## src/rtl/encode83_deb.sv

```systemverilog
// Debounced 8-to-3 priority encoder for asynchronous switch lines.
// Synchronizes, debounces, then encodes the highest active request line.
module encode83_deb #(
  parameter int DEB_CYCLES = 4
) (
  input  logic       CLK,
  input  logic       RST_N,
  input  logic [7:0] SW,
  output logic [2:0] CODE,
  output logic       VALID,
  output logic       MULTI,
  output logic       NEW,
  output logic [7:0] EVT_CNT
);

  localparam logic [7:0] DEB_Q  = 8'(DEB_CYCLES);
  localparam logic [7:0] DEB_M1 = 8'(DEB_CYCLES - 1);

  logic [7:0] sync1_q, sync2_q;
  logic [7:0] cand_q, cand_d;
  logic [7:0] cnt_q, cnt_d;
  logic [7:0] stb_q, stb_d;
  logic [2:0] code_q, code_d;
  logic       valid_q, valid_d;
  logic       multi_q, multi_d;
  logic       new_q, new_d;
  logic [7:0] evt_q, evt_d;

  function automatic logic [2:0] prio(input logic [7:0] v);
    prio = 3'd0;
    for (int i = 0; i < 8; i++)
      if (v[i]) prio = 3'(i);
  endfunction

  always_comb begin
    cand_d  = cand_q;
    cnt_d   = cnt_q;
    stb_d   = stb_q;
    code_d  = code_q;
    valid_d = valid_q;
    multi_d = multi_q;
    new_d   = 1'b0;
    evt_d   = evt_q;
    if (sync2_q != cand_q) begin
      cand_d = sync2_q;
      cnt_d  = 8'd0;
    end else begin
      if (cnt_q < DEB_Q)
        cnt_d = cnt_q + 8'd1;
      // acceptance fires once; saturated CNT blocks re-acceptance
      if (cnt_q == DEB_M1) begin
        stb_d   = cand_q;
        code_d  = prio(cand_q);
        valid_d = |cand_q;
        multi_d = |(cand_q & (cand_q - 8'd1));
        if (cand_q != stb_q) begin
          new_d = 1'b1;
          evt_d = evt_q + 8'd1;
        end
      end
    end
  end

  always_ff @(posedge CLK) begin
    if (!RST_N) begin
      sync1_q <= '0;
      sync2_q <= '0;
      cand_q  <= '0;
      cnt_q   <= '0;
      stb_q   <= '0;
      code_q  <= '0;
      valid_q <= 1'b0;
      multi_q <= 1'b0;
      new_q   <= 1'b0;
      evt_q   <= '0;
    end else begin
      sync1_q <= SW;
      sync2_q <= sync1_q;
      cand_q  <= cand_d;
      cnt_q   <= cnt_d;
      stb_q   <= stb_d;
      code_q  <= code_d;
      valid_q <= valid_d;
      multi_q <= multi_d;
      new_q   <= new_d;
      evt_q   <= evt_d;
    end
  end

  assign CODE    = code_q;
  assign VALID   = valid_q;
  assign MULTI   = multi_q;
  assign NEW     = new_q;
  assign EVT_CNT = evt_q;

endmodule
```

## config.mk

```make
export PLATFORM = ihp-sg13g2
export DESIGN_NAME = encode83_deb
export DESIGN_NICKNAME = d
export VERILOG_FILES = /design/src/rtl/encode83_deb.sv
export SDC_FILE = /design/constraint.sdc
export NUM_CORES = 1
export LEC_CHECK = 0
export ABC_CLOCK_PERIOD_IN_PS = 1250
export BUFFER_PORTS_ARGS = -buffer_cell sg13g2_buf_1
export CORE_ASPECT_RATIO = 1.1
export CORE_UTILIZATION = 52
export CTS_CLUSTER_SIZE = 7
export DETAILED_ROUTE_END_ITERATION = 16
export HOLD_SLACK_MARGIN = 0.08
export PLACE_DENSITY = 0.76
export SYNTH_ARGS = -nofsm -noshare
export SYNTH_HDL_FRONTEND = slang
export SYNTH_SLANG_ARGS = --single-unit
```

## constraint.sdc

```tcl
create_clock -name CLK -period 1.25 [get_ports CLK]
set_clock_uncertainty 0.05 [all_clocks]
set_input_delay 0.0625 -clock CLK [delete_from_list [all_inputs] [get_ports CLK]]
set_output_delay 0.0625 -clock CLK [all_outputs]
set_load 0.1 [all_outputs]
```

After elaboration in Yosys (flattened, before gate mapping):

Cells that the tools add are included.

* bits in registers: 54
* bits of input ports: 10
* output and inout port bits: 14
* word-level logic and storage cells: 35

* add/sub/neg operators: 3
* magnitude comparators: 1
* eq/ne operators: 3
* mux-type cells: 8
* bitwise logic cells: 4
* reductions and logical operators: 6

Operator list (count)
* $mux W3: 6
* $add A8 B1 Y8 const B: 2
* $ne A8 B8 Y1: 2
* $reduce_or A8 Y1: 2
* $and A8 B8 Y8: 1
* $eq A8 B2 Y1 const B: 1
* $lt A8 B3 Y1 const B: 1
* $sub A8 B1 Y8 const B: 1
* $not A1 Y1: 3
* $reduce_and A3 Y1: 1
* $reduce_or A3 Y1: 1
* $mux W1: 2
* $reduce_and A2 Y1: 1
* $reduce_or A2 Y1: 1

Depth between registers and ports, before layout:

Gate-level depths: netlist of the first run.

* depth in word-level cells: 7
* gate-level depth with buffers: 8
* mapped depth without buffers: 5

Least setup slack after synthesis of the first run:

No wires, ideal clock.

* kind: reg2reg
* start: register evt_q[2], in the netlist EVT_CNT[2]
* end: register evt_q[7], in the netlist EVT_CNT[7]
* library setup time: 0.126 ns
* arrival: 1.186 ns
* data required time: 1.074 ns
* path slack: -0.112 ns
* cell stages (with the launch flop): 6
* path buffers: 0
* period minus slack after synthesis: 1.362 ns
* cells stage by stage: dfrbpq_1 -> and4_1 -> and4_1 -> o21ai_1 -> or3_1 -> a21oi_1

* word-level cells in the longest chain between the ends: 1

RTL lines
* start, declared: RTL line 27 `logic [7:0] evt_q, evt_d;`
* start signal, assigned: RTL line 86 `evt_q <= evt_d;`
* $add A8 B1 Y8: RTL line 58 `evt_d = evt_q + 8'd1;`

No other way between the ends.
A chain may end at the register's enable or synchronous reset.

Worst setup path in the final report of the first run:

* start: register cand_q[6]
* end: register evt_q[7], in the netlist EVT_CNT[7]

* word-level cells in the longest chain between the ends: 3
* elaborated cells on any way between the ends: 4
* those cells by class: eq/ne (2); bitwise (1); reduce/logical (1)

RTL lines
* start, declared: RTL line 20 `logic [7:0] cand_q, cand_d;`
* start signal, assigned: RTL line 79 `cand_q <= cand_d;`
* $ne A8 B8 Y1: RTL line 44 `if (sync2_q != cand_q) begin`
* $not A1 Y1 (no line)
* $reduce_and A3 Y1 (no line) (*)

Every way passes the cells marked *; elsewhere a longest branch is shown, timed or not.

==> results.cfg, run 1 <==
[outcome]
status = finished, final reports clean

[timing]
slew_viol_final = 0
slew-limit-headroom = 0.8286
final-setup-viol-count = 0
tns_ps = 0
fmax_mhz = 815.6
hold_viol = 0
min_period_ps = 1226
drv_fanout = 0
grt_setup_unrepaired = true
tightestPinTransition_ps = 429.7
timing.hold.ws_ps = 211.2
period_share = 0.9809

[clock_network]
cts-htree-levels = 3
cts_tree = done
clk_latency_ps = 230
clock_path_buffers = 2
cts_root_buffer = buf_4
cts_buffers = 9
clkTransAtPathRegs_ps = 50
clkSinkCount = 54

[grt]
first_global_vias = 1826
grt-ovfl-total = 0
grt_max_degree = 9
grt_usage = 0.05663
use_metal3 = 0.07372
busiest_layer = Metal2
grt_pass1_wl_um = 10430
grt.metal2_usage = 0.1655
grt_util_metal4 = 0
antenna_found_initial = 0

[drt]
drt-initial-drc-count = 111
via_per_inst = 5.038
ant_nets = 0
routed-via-count = 1738
firstDrtPassIters = 4
wl_per_cell_um = 17.81
drt-total-wl_um = 6145
drc = 0

[critical_path]
critPathCaptureType = flip-flop
critPathKind = flip-flop to flip-flop
cp_max_fo = 7
crit_end = EVT_CNT[7]
required_ps = 1310
r2r_cells = 7
startpoint = cand_q[6]
r2r-start = cand_q[6]
cp.arrival_ps = 1280
r2r_setup_slack_ps = 20
regToRegEndpoint = EVT_CNT[7]
worst_setup_path_start_kind = flip-flop

[final_layout]
syn2layout_area_growth_pct = 22.87
multi_input_area_mm2 = 0.001593
diodes = 0
nFillCells = 395
drive_gt1_frac = 0.1217
seqCellArea_mm2 = 0.002660
final_area_mm2 = 0.005449
final_nets = 355

[place]
place_area_mm2 = 0.005088
io_buffer_count = 23
hpwl_um = 4596
gp_congestion = 0.4718

[logic_synthesis]
synth_compound_area_frac = 0.06874
yosys_warnings = 1
avgSynthCellArea_um2 = 19.20
yosys.area_share.xor_xnor = 0.05892
ys_seq_area_frac = 0.5966
synth_cell_type_count = 27
synthesis.area_mm2 = 0.004434
synth_top_area_frac = 0.5966
yosys_most_used_dff = dfrbpq_1
ys_ff_latch = 54
post-synth-top-count-cell = dfrbpq_1
synthMuxAreaShare = 0.008183
synth_area_leaders = dfrbpq_1 (60%), and2_1 (7.6%), xnor2_1 (5.9%), o21ai_1 (3.5%), a21oi_1 (3.1%)
yosys.area_share.simple = 0.2189
ys_top_cells_by_count = dfrbpq_1 (54), and2_1 (37), nand2_1 (18), xnor2_1 (18), o21ai_1 (17)
synthCells = 231
synth_area_leader_cell = dfrbpq_1
synth_comb_area_leader = simple AND/OR/NAND/NOR gates

[floorplanning]
dieArea_mm2 = 0.01622
die_w_um = 123.0
io_pins = 24
fp.dieH_um = 131.9
core_area_mm2 = 0.008256
tapCellCount = 0
rows = 25
start_util = 0.5371

[pwr]
seq_power_share = 0.757
ir_drop_mv = 3.692
combPwrFrac = 0.049
p_int_w = 0.002706
clkPwrFrac = 0.194
pwr_density_cell_mw_per_mm2 = 575.9
switching_share = 0.1377
leakage_nw = 205.7
netSwitchingPower_w = 0.0004321

[job]
maxCapViolations = 0

[min_path]
hp-class = flip-flop to flip-flop
## logic make-up after synthesis
logic type / after synthesis
simple gates: 103
compound gates: 33
mux: 2
other cells: 1
flops: 54
buf+inv: 20
xor+xnor: 18
## power by group through the flow
stage | clock network, W | registers, W | logic, W
after global placement | 0 | 0.00240 | 0.000126
final | 0.000608 | 0.00238 | 0.000154
after floorplan | 0 | 0.00241 | 0.0000911
after CTS | 0.000641 | 0.00237 | 0.000146
after global routing | 0.000703 | 0.00237 | 0.000174
after detailed placement | 0 | 0.00241 | 0.000129
## sequential cells by signal, indices dropped and copies added, names as in the netlist
name     cells
CODE         3
NEW          1
cnt_q        8
sync1_q      8
sync2_q      8
EVT_CNT      8
VALID        1
stb_q        8
MULTI        1
cand_q       8
## cells in the final DEF (no fill, tap or decap), drive strengths merged
| cell | instances |
|---|---|
| a21oi | 15 |
| a221oi | 1 |
| and2 | 37 |
| and3 | 4 |
| and4 | 2 |
| buf | 63 |
| dfrbpq | 54 |
| dlygate4sd3 | 9 |
| inv | 9 |
| mux2 | 2 |
| nand2 | 18 |
| nand2b | 1 |
| nand3 | 1 |
| nand4 | 11 |
| nor2 | 10 |
| nor2b | 1 |
| nor3 | 11 |
| nor4 | 3 |
| o21ai | 17 |
| or2 | 1 |
| or3 | 3 |
| tiehi | 54 |
| xnor2 | 18 |
## layout make-up
| type | count | area share |
|---|---|---|
| clock buffers | 9 | 0.02398 |
| clock inverters | 2 | 0.001998 |
| inverters | 7 | 0.006993 |
| multi-input cells | 156 | 0.2924 |
| flip-flops and latches | 54 | 0.4882 |
| tie cells | 54 | 0.07193 |
| repair buffers | 63 | 0.1146 |
## critical path, stage by stage, from the launching register on
cell	delay [ps]
dfrbpq_2	200
xnor2_1	90
nand4_1	140
buf_4	120
or3_1	180
buf_4	110
or3_1	150
a21oi_1	70
## through the flow
stage / power, W / utilization / setup WS, ps / std cells
after floorplan: 0.002497 / - / 0.2406 / 284
after global placement: 0.002530 / 0.6163 / 18.20 / 324
after detailed placement: 0.002534 / 0.6163 / -11.34 / 324
after CTS: 0.003160 / 0.6516 / 10.38 / 344
after global routing: 0.003251 / 0.6600 / -73.17 / 345
final: 0.003138 / 0.6600 / 23.87 / 345
## metal layers
layer   vias up  wire length, um
Metal2      723             3658
Metal3       24             2349
Metal1      991                -
Metal5        -                0
Metal4        0              136
## how the worst min path moves through the flow
| stage | start | end | cells after the start |
|---|---|---|---|
| 4_1_cts | sync1_q[2] | sync2_q[2] | 1 |
| 6_report | sync1_q[2] | sync2_q[2] | 1 |
| 3_3_place_gp | SW[5] | sync1_q[5] | 2 |
| 3_5_place_dp | SW[3] | sync1_q[3] | 2 |
| 5_1_grt | sync1_q[2] | sync2_q[2] | 1 |
| 2_1_floorplan | SW[0] | sync1_q[0] | 1 |
## what timing repair did
action                                  4_1_cts  5_1_grt
resized for setup                             2       14
setup buffers                                 0        1
pin swaps                                     2        6
hold buffers                                  9        0
endpoints found under the setup margin        7       20
endpoints found under the hold margin        12        0
(Power assumes the default switching activity.)
==> inputs of run 2 (changes only) <==
--- a/config.mk
+++ b/config.mk
@@ -6,13 +6,14 @@
 export NUM_CORES = 1
 export LEC_CHECK = 0
 export ABC_CLOCK_PERIOD_IN_PS = 1250
-export BUFFER_PORTS_ARGS = -buffer_cell sg13g2_buf_1
 export CORE_ASPECT_RATIO = 1.1
-export CORE_UTILIZATION = 52
+export CORE_UTILIZATION = 54
 export CTS_CLUSTER_SIZE = 7
 export DETAILED_ROUTE_END_ITERATION = 16
+export DONT_BUFFER_PORTS = 1
 export HOLD_SLACK_MARGIN = 0.08
-export PLACE_DENSITY = 0.76
+export PLACE_DENSITY = 0.75
+export RECOVER_POWER = 50
 export SYNTH_ARGS = -nofsm -noshare
 export SYNTH_HDL_FRONTEND = slang
 export SYNTH_SLANG_ARGS = --single-unit
==> results.cfg, run 2 (synthesis gave the netlist of run 1 again) <==
[pwr]
ir_drop_mv = 5.841
combPwrFrac = 0.058
switching_share = 0.1438
netSwitchingPower_w = 0.0004674
seq_power_share = 0.730
clkPwrFrac = 0.212
leakage_nw = 154.0
power_w = 0.003249
p_int_w = 0.002782
pwr_density_cell_mw_per_mm2 = 534.6

[floorplanning]
dieArea_mm2 = 0.01579
die_w_um = 121.4
start_util = 0.5689
tapCellCount = 0
core_area_mm2 = 0.007795
io_pins = 24
fp.dieH_um = 130.0
rows = 24

[outcome]
status = finished, violations left
violations = negative setup slack

[grt]
grt_pass1_wl_um = 11840
first_global_vias = 2016
grt_max_degree = 29
grt-ovfl-total = 0
grt_usage = 0.06601
antenna_found_initial = 0

[clock_network]
clock_path_buffers = 2
clkTransAtPathRegs_ps = 50
cts_buffers = 9
cts-htree-levels = 3
clk_latency_ps = 240
cts_tree = done
cts_root_buffer = buf_4
clkSinkCount = 54

[timing]
drv_fanout = 0
slew-limit-headroom = 0.8170
period_share = 1.041
fmax_mhz = 768.3
slew_viol_final = 0
tightestPinTransition_ps = 458.9
final-setup-viol-count = 19
worst_slack_ps = -51.65
hold_viol = 0
min_period_ps = 1302
grt_setup_unrepaired = true

[job]
maxCapViolations = 0

[final_layout]
final_util = 0.7798
fin_cells = 389
diodes = 0
drive_gt1_frac = 0.1054
syn2layout_area_growth_pct = 37.07
final_nets = 394
layout_common_cells = tiehi (54), buf_1 (54), dfrbpq_1 (48), and2_1 (37), dlygate4sd3_1 (37)

[drt]
drt-total-wl_um = 7209
firstDrtPassIters = 4
routed-via-count = 1991
ant_nets = 0
wl_per_cell_um = 18.53
via_per_inst = 5.118
drc = 0
drt-initial-drc-count = 111

[place]
gp_congestion = 0.4667
hpwl_um = 4781
io_buffer_count = 0
placedCellCount = 324

[critical_path]
worst_setup_path_start_kind = flip-flop
r2r_cells = 7
r2r_setup_slack_ps = -50
required_ps = 1320
regToRegEndpoint = EVT_CNT[7]
cp.arrival_ps = 1370
cp_max_fo = 5
r2r-start = cnt_q[2]
startpoint = cnt_q[2]
crit_end = EVT_CNT[7]
critPathCaptureType = flip-flop
critPathKind = flip-flop to flip-flop

[min_path]
hold_start = RST_N
hp-class = primary input to flip-flop
## run 2: cell types whose count changed in the layout (fill, tap and decap cells not counted), sizes merged
cell         before  now
dlygate4sd3       9   37
buf              63   79
## run 2: layout make-up
cell class / instances / area, um^2
Sequential cell: 54 / 2656
Fill cell: 294 / 1716
Multi-Input combinational cell: 156 / 1609
Timing Repair Buffer: 102 / 1205
Tie cell: 54 / 391.9
Clock buffer: 14 / 166.9
Inverter: 7 / 38.10
Clock inverter: 2 / 10.89
## run 2: power by group through the flow
stage	clock network [W]	registers [W]	logic (W)
after detailed placement	0	0.00241	0.000121
after global placement	0	0.00240	0.000119
final	0.000687	0.00237	0.000189
after global routing	0.000779	0.00237	0.000210
after CTS	0.000706	0.00237	0.000176
after floorplan	0	0.00241	0.0000911
## run 2: worst min-delay path by stage
| stage | endpoint | cells after the start |
|---|---|---|
| after floorplan | sync1_q[0] | 1 |
| after global placement | sync1_q[1] | 1 |
| after detailed placement | sync1_q[1] | 1 |
| after CTS | stb_q[4] | 3 |
| after global routing | stb_q[3] | 3 |
| final | stb_q[2] | 3 |
## run 2: timing repair
item / in CTS / in global routing
hold endpoints to repair: 32 / 0
pin swaps: 10 / 12
hold buffers: 37 / 0
setup buffers: 8 / 7
setup endpoints to repair: 20 / 30
resized for setup: 8 / 11
## run 2: worst max-delay path, cell delays in order (launching register included)
cell and delay (ps):
dfrbpq_1 190, nor4_2 150, nand4_1 180, buf_1 110
or3_1 180, buf_8 100, or3_1 140, a21oi_1 80
## run 2: per-layer routing
layer	global-route usage	routed length [um]	part of all wire	vias to the layer above
Metal5	0	0	0	-
Metal4	0	293	0.041	0
Metal3	0.09363	2744	0.38	66
Metal2	0.1780	4172	0.58	848
Metal1	-	-	-	1077
## run 2: stage by stage
stage	instance area, um^2	setup slack [ps]	hold WS [ps]	TNS (ps)
6_report	6078	-51.65	91.07	-519.6
3_3_place_gp	5109	-28.99	104.6	-201.1
2_1_floorplan	4826	0.2406	103.8	0
3_5_place_dp	5109	-82.75	104.7	-725.0
4_1_cts	5986	-19.32	98.44	-37.66
5_1_grt	6078	-141.9	119.7	-2542
==> inputs of run 3 (changes only) <==
--- a/config.mk
+++ b/config.mk
@@ -7,12 +7,12 @@
 export LEC_CHECK = 0
 export ABC_CLOCK_PERIOD_IN_PS = 1250
 export CORE_ASPECT_RATIO = 1.1
-export CORE_UTILIZATION = 54
+export CORE_UTILIZATION = 55
 export CTS_CLUSTER_SIZE = 7
 export DETAILED_ROUTE_END_ITERATION = 16
 export DONT_BUFFER_PORTS = 1
 export HOLD_SLACK_MARGIN = 0.08
-export PLACE_DENSITY = 0.75
+export PLACE_DENSITY = 0.76
 export RECOVER_POWER = 50
 export SYNTH_ARGS = -nofsm -noshare
 export SYNTH_HDL_FRONTEND = slang
==> results.cfg, run 3 (synthesis gave the netlist of run 1 again) <==
[pwr]
pwr_density_cell_mw_per_mm2 = 541.9
ir_drop_mv = 6.874
leakage_nw = 154.2

[grt]
grt_max_degree = 29
first_global_vias = 1895
antenna_found_initial = 0
grt_pass1_wl_um = 11810
grt_usage = 0.06993
grt-ovfl-total = 0

[clock_network]
clkTransAtPathRegs_ps = 50
cts_root_buffer = buf_4
clock_path_buffers = 2
clkSinkCount = 54
cts_tree = done
cts_buffers = 9
clk_latency_ps = 240
cts-htree-levels = 3

[floorplanning]
fp.dieH_um = 129.2
rows = 24
io_pins = 24
start_util = 0.5753
tapCellCount = 0
core_area_mm2 = 0.007708
die_w_um = 120.6
dieArea_mm2 = 0.01558

[final_layout]
fin_cells = 370
final_area_mm2 = 0.005971
layout_commonest_cell = tiehi
syn2layout_area_growth_pct = 34.66
diodes = 0
drive_gt1_frac = 0.1216
nFillCells = 299
final_nets = 375
layout_common_cells = tiehi (54), dfrbpq_1 (48), dlygate4sd3_1 (38), and2_1 (37), buf_1 (31)

[timing]
tns_ps = -163.2
tightestPinTransition_ps = 453.1
slew-limit-headroom = 0.8193
timing.hold.ws_ps = 98.99
hold_viol = 0
grt_setup_unrepaired = true
drv_fanout = 0
period_share = 1.031
final-setup-viol-count = 9
worst_slack_ps = -39.15
slew_viol_final = 0
min_period_ps = 1289
fmax_mhz = 775.7

[critical_path]
worst_setup_path_start_kind = flip-flop
cp_max_fo = 7
critPathKind = flip-flop to flip-flop
critPathCaptureType = flip-flop
cp.arrival_ps = 1350
required_ps = 1310

[place]
io_buffer_count = 0
place_area_mm2 = 0.004988
placedCellCount = 312
hpwl_um = 4748
gp_congestion = 0.4675

[drt]
routed-via-count = 1975
drt-total-wl_um = 7546
via_per_inst = 5.338
drc = 0
drt-initial-drc-count = 141
wl_per_cell_um = 20.39
firstDrtPassIters = 4
ant_nets = 0

[outcome]
status = finished, violations left
violations = negative setup slack

[job]
maxCapViolations = 0

[min_path]
hp-class = primary input to flip-flop
## run 3: changes by cell type in the layout (fill, tap and decap cells not counted), sizes merged
cell,change
buf,-20
dlygate4sd3,+1
## run 3: final timing paths
path,from,to,slack [ps],cells after the start
setup / recovery,cnt_q[4],EVT_CNT[1],-40,7
hold / removal,RST_N,stb_q[4],100,3
hold reg to reg,cnt_q[5],cnt_q[5],230,1
setup reg to reg,cnt_q[4],EVT_CNT[1],-40,7
## run 3: routing by layer
layer	share of wire	routed length (um)	GRT usage	vias up
Metal1	-	-	-	1041
Metal2	0.59	4434	0.1997	875
Metal3	0.37	2807	0.09340	59
Metal4	0.040	303	0	0
Metal5	0	0	0	-
## run 3: layout make-up
class	count	area, um^2	share of cell area
sequential	54	2656	0.4448
multi-input combinational	156	1622	0.2716
timing repair buffer	83	1085	0.1817
tie	54	391.9	0.06563
clock buffer	14	166.9	0.02796
inverter	7	38.10	0.006381
clock inverter	2	10.89	0.001823
## run 3: power by group
part | total (W) | switching (W) | internal, W
Clock | 0.000678 | 0.000363 | 0.000315
Combinational | 0.000184 | 0.0000852 | 0.0000988
Sequential | 0.00237 | 0.0000110 | 0.00236
Total | 0.00324 | 0.000459 | 0.00278
## run 3: worst max-delay path: stages (launching register included)
cell	delay [ps]
dfrbpq_2	200
nor4_2	150
nand4_1	210
or3_1	230
buf_8	100
buf_1	70
o21ai_1	90
a21oi_1	70
## run 3: stage by stage
stage	power (W)	setup WS [ps]	util
2_1_floorplan	0.002497	0.2406	-
3_3_place_gp	0.002517	3.818	0.6471
3_5_place_dp	0.002521	-45.41	0.6471
4_1_cts	0.003240	-7.768	0.7535
5_1_grt	0.003334	-130.2	0.7747
6_report	0.003236	-39.15	0.7747
## run 3: timing repair
| action | in CTS | in global routing |
|---|---|---|
| endpoints found under the hold margin | 32 | 0 |
| setup buffers | 2 | 3 |
| pin swaps | 3 | 14 |
| setup endpoints to repair | 22 | 22 |
| hold buffers | 38 | 0 |
| resized for setup | 3 | 24 |
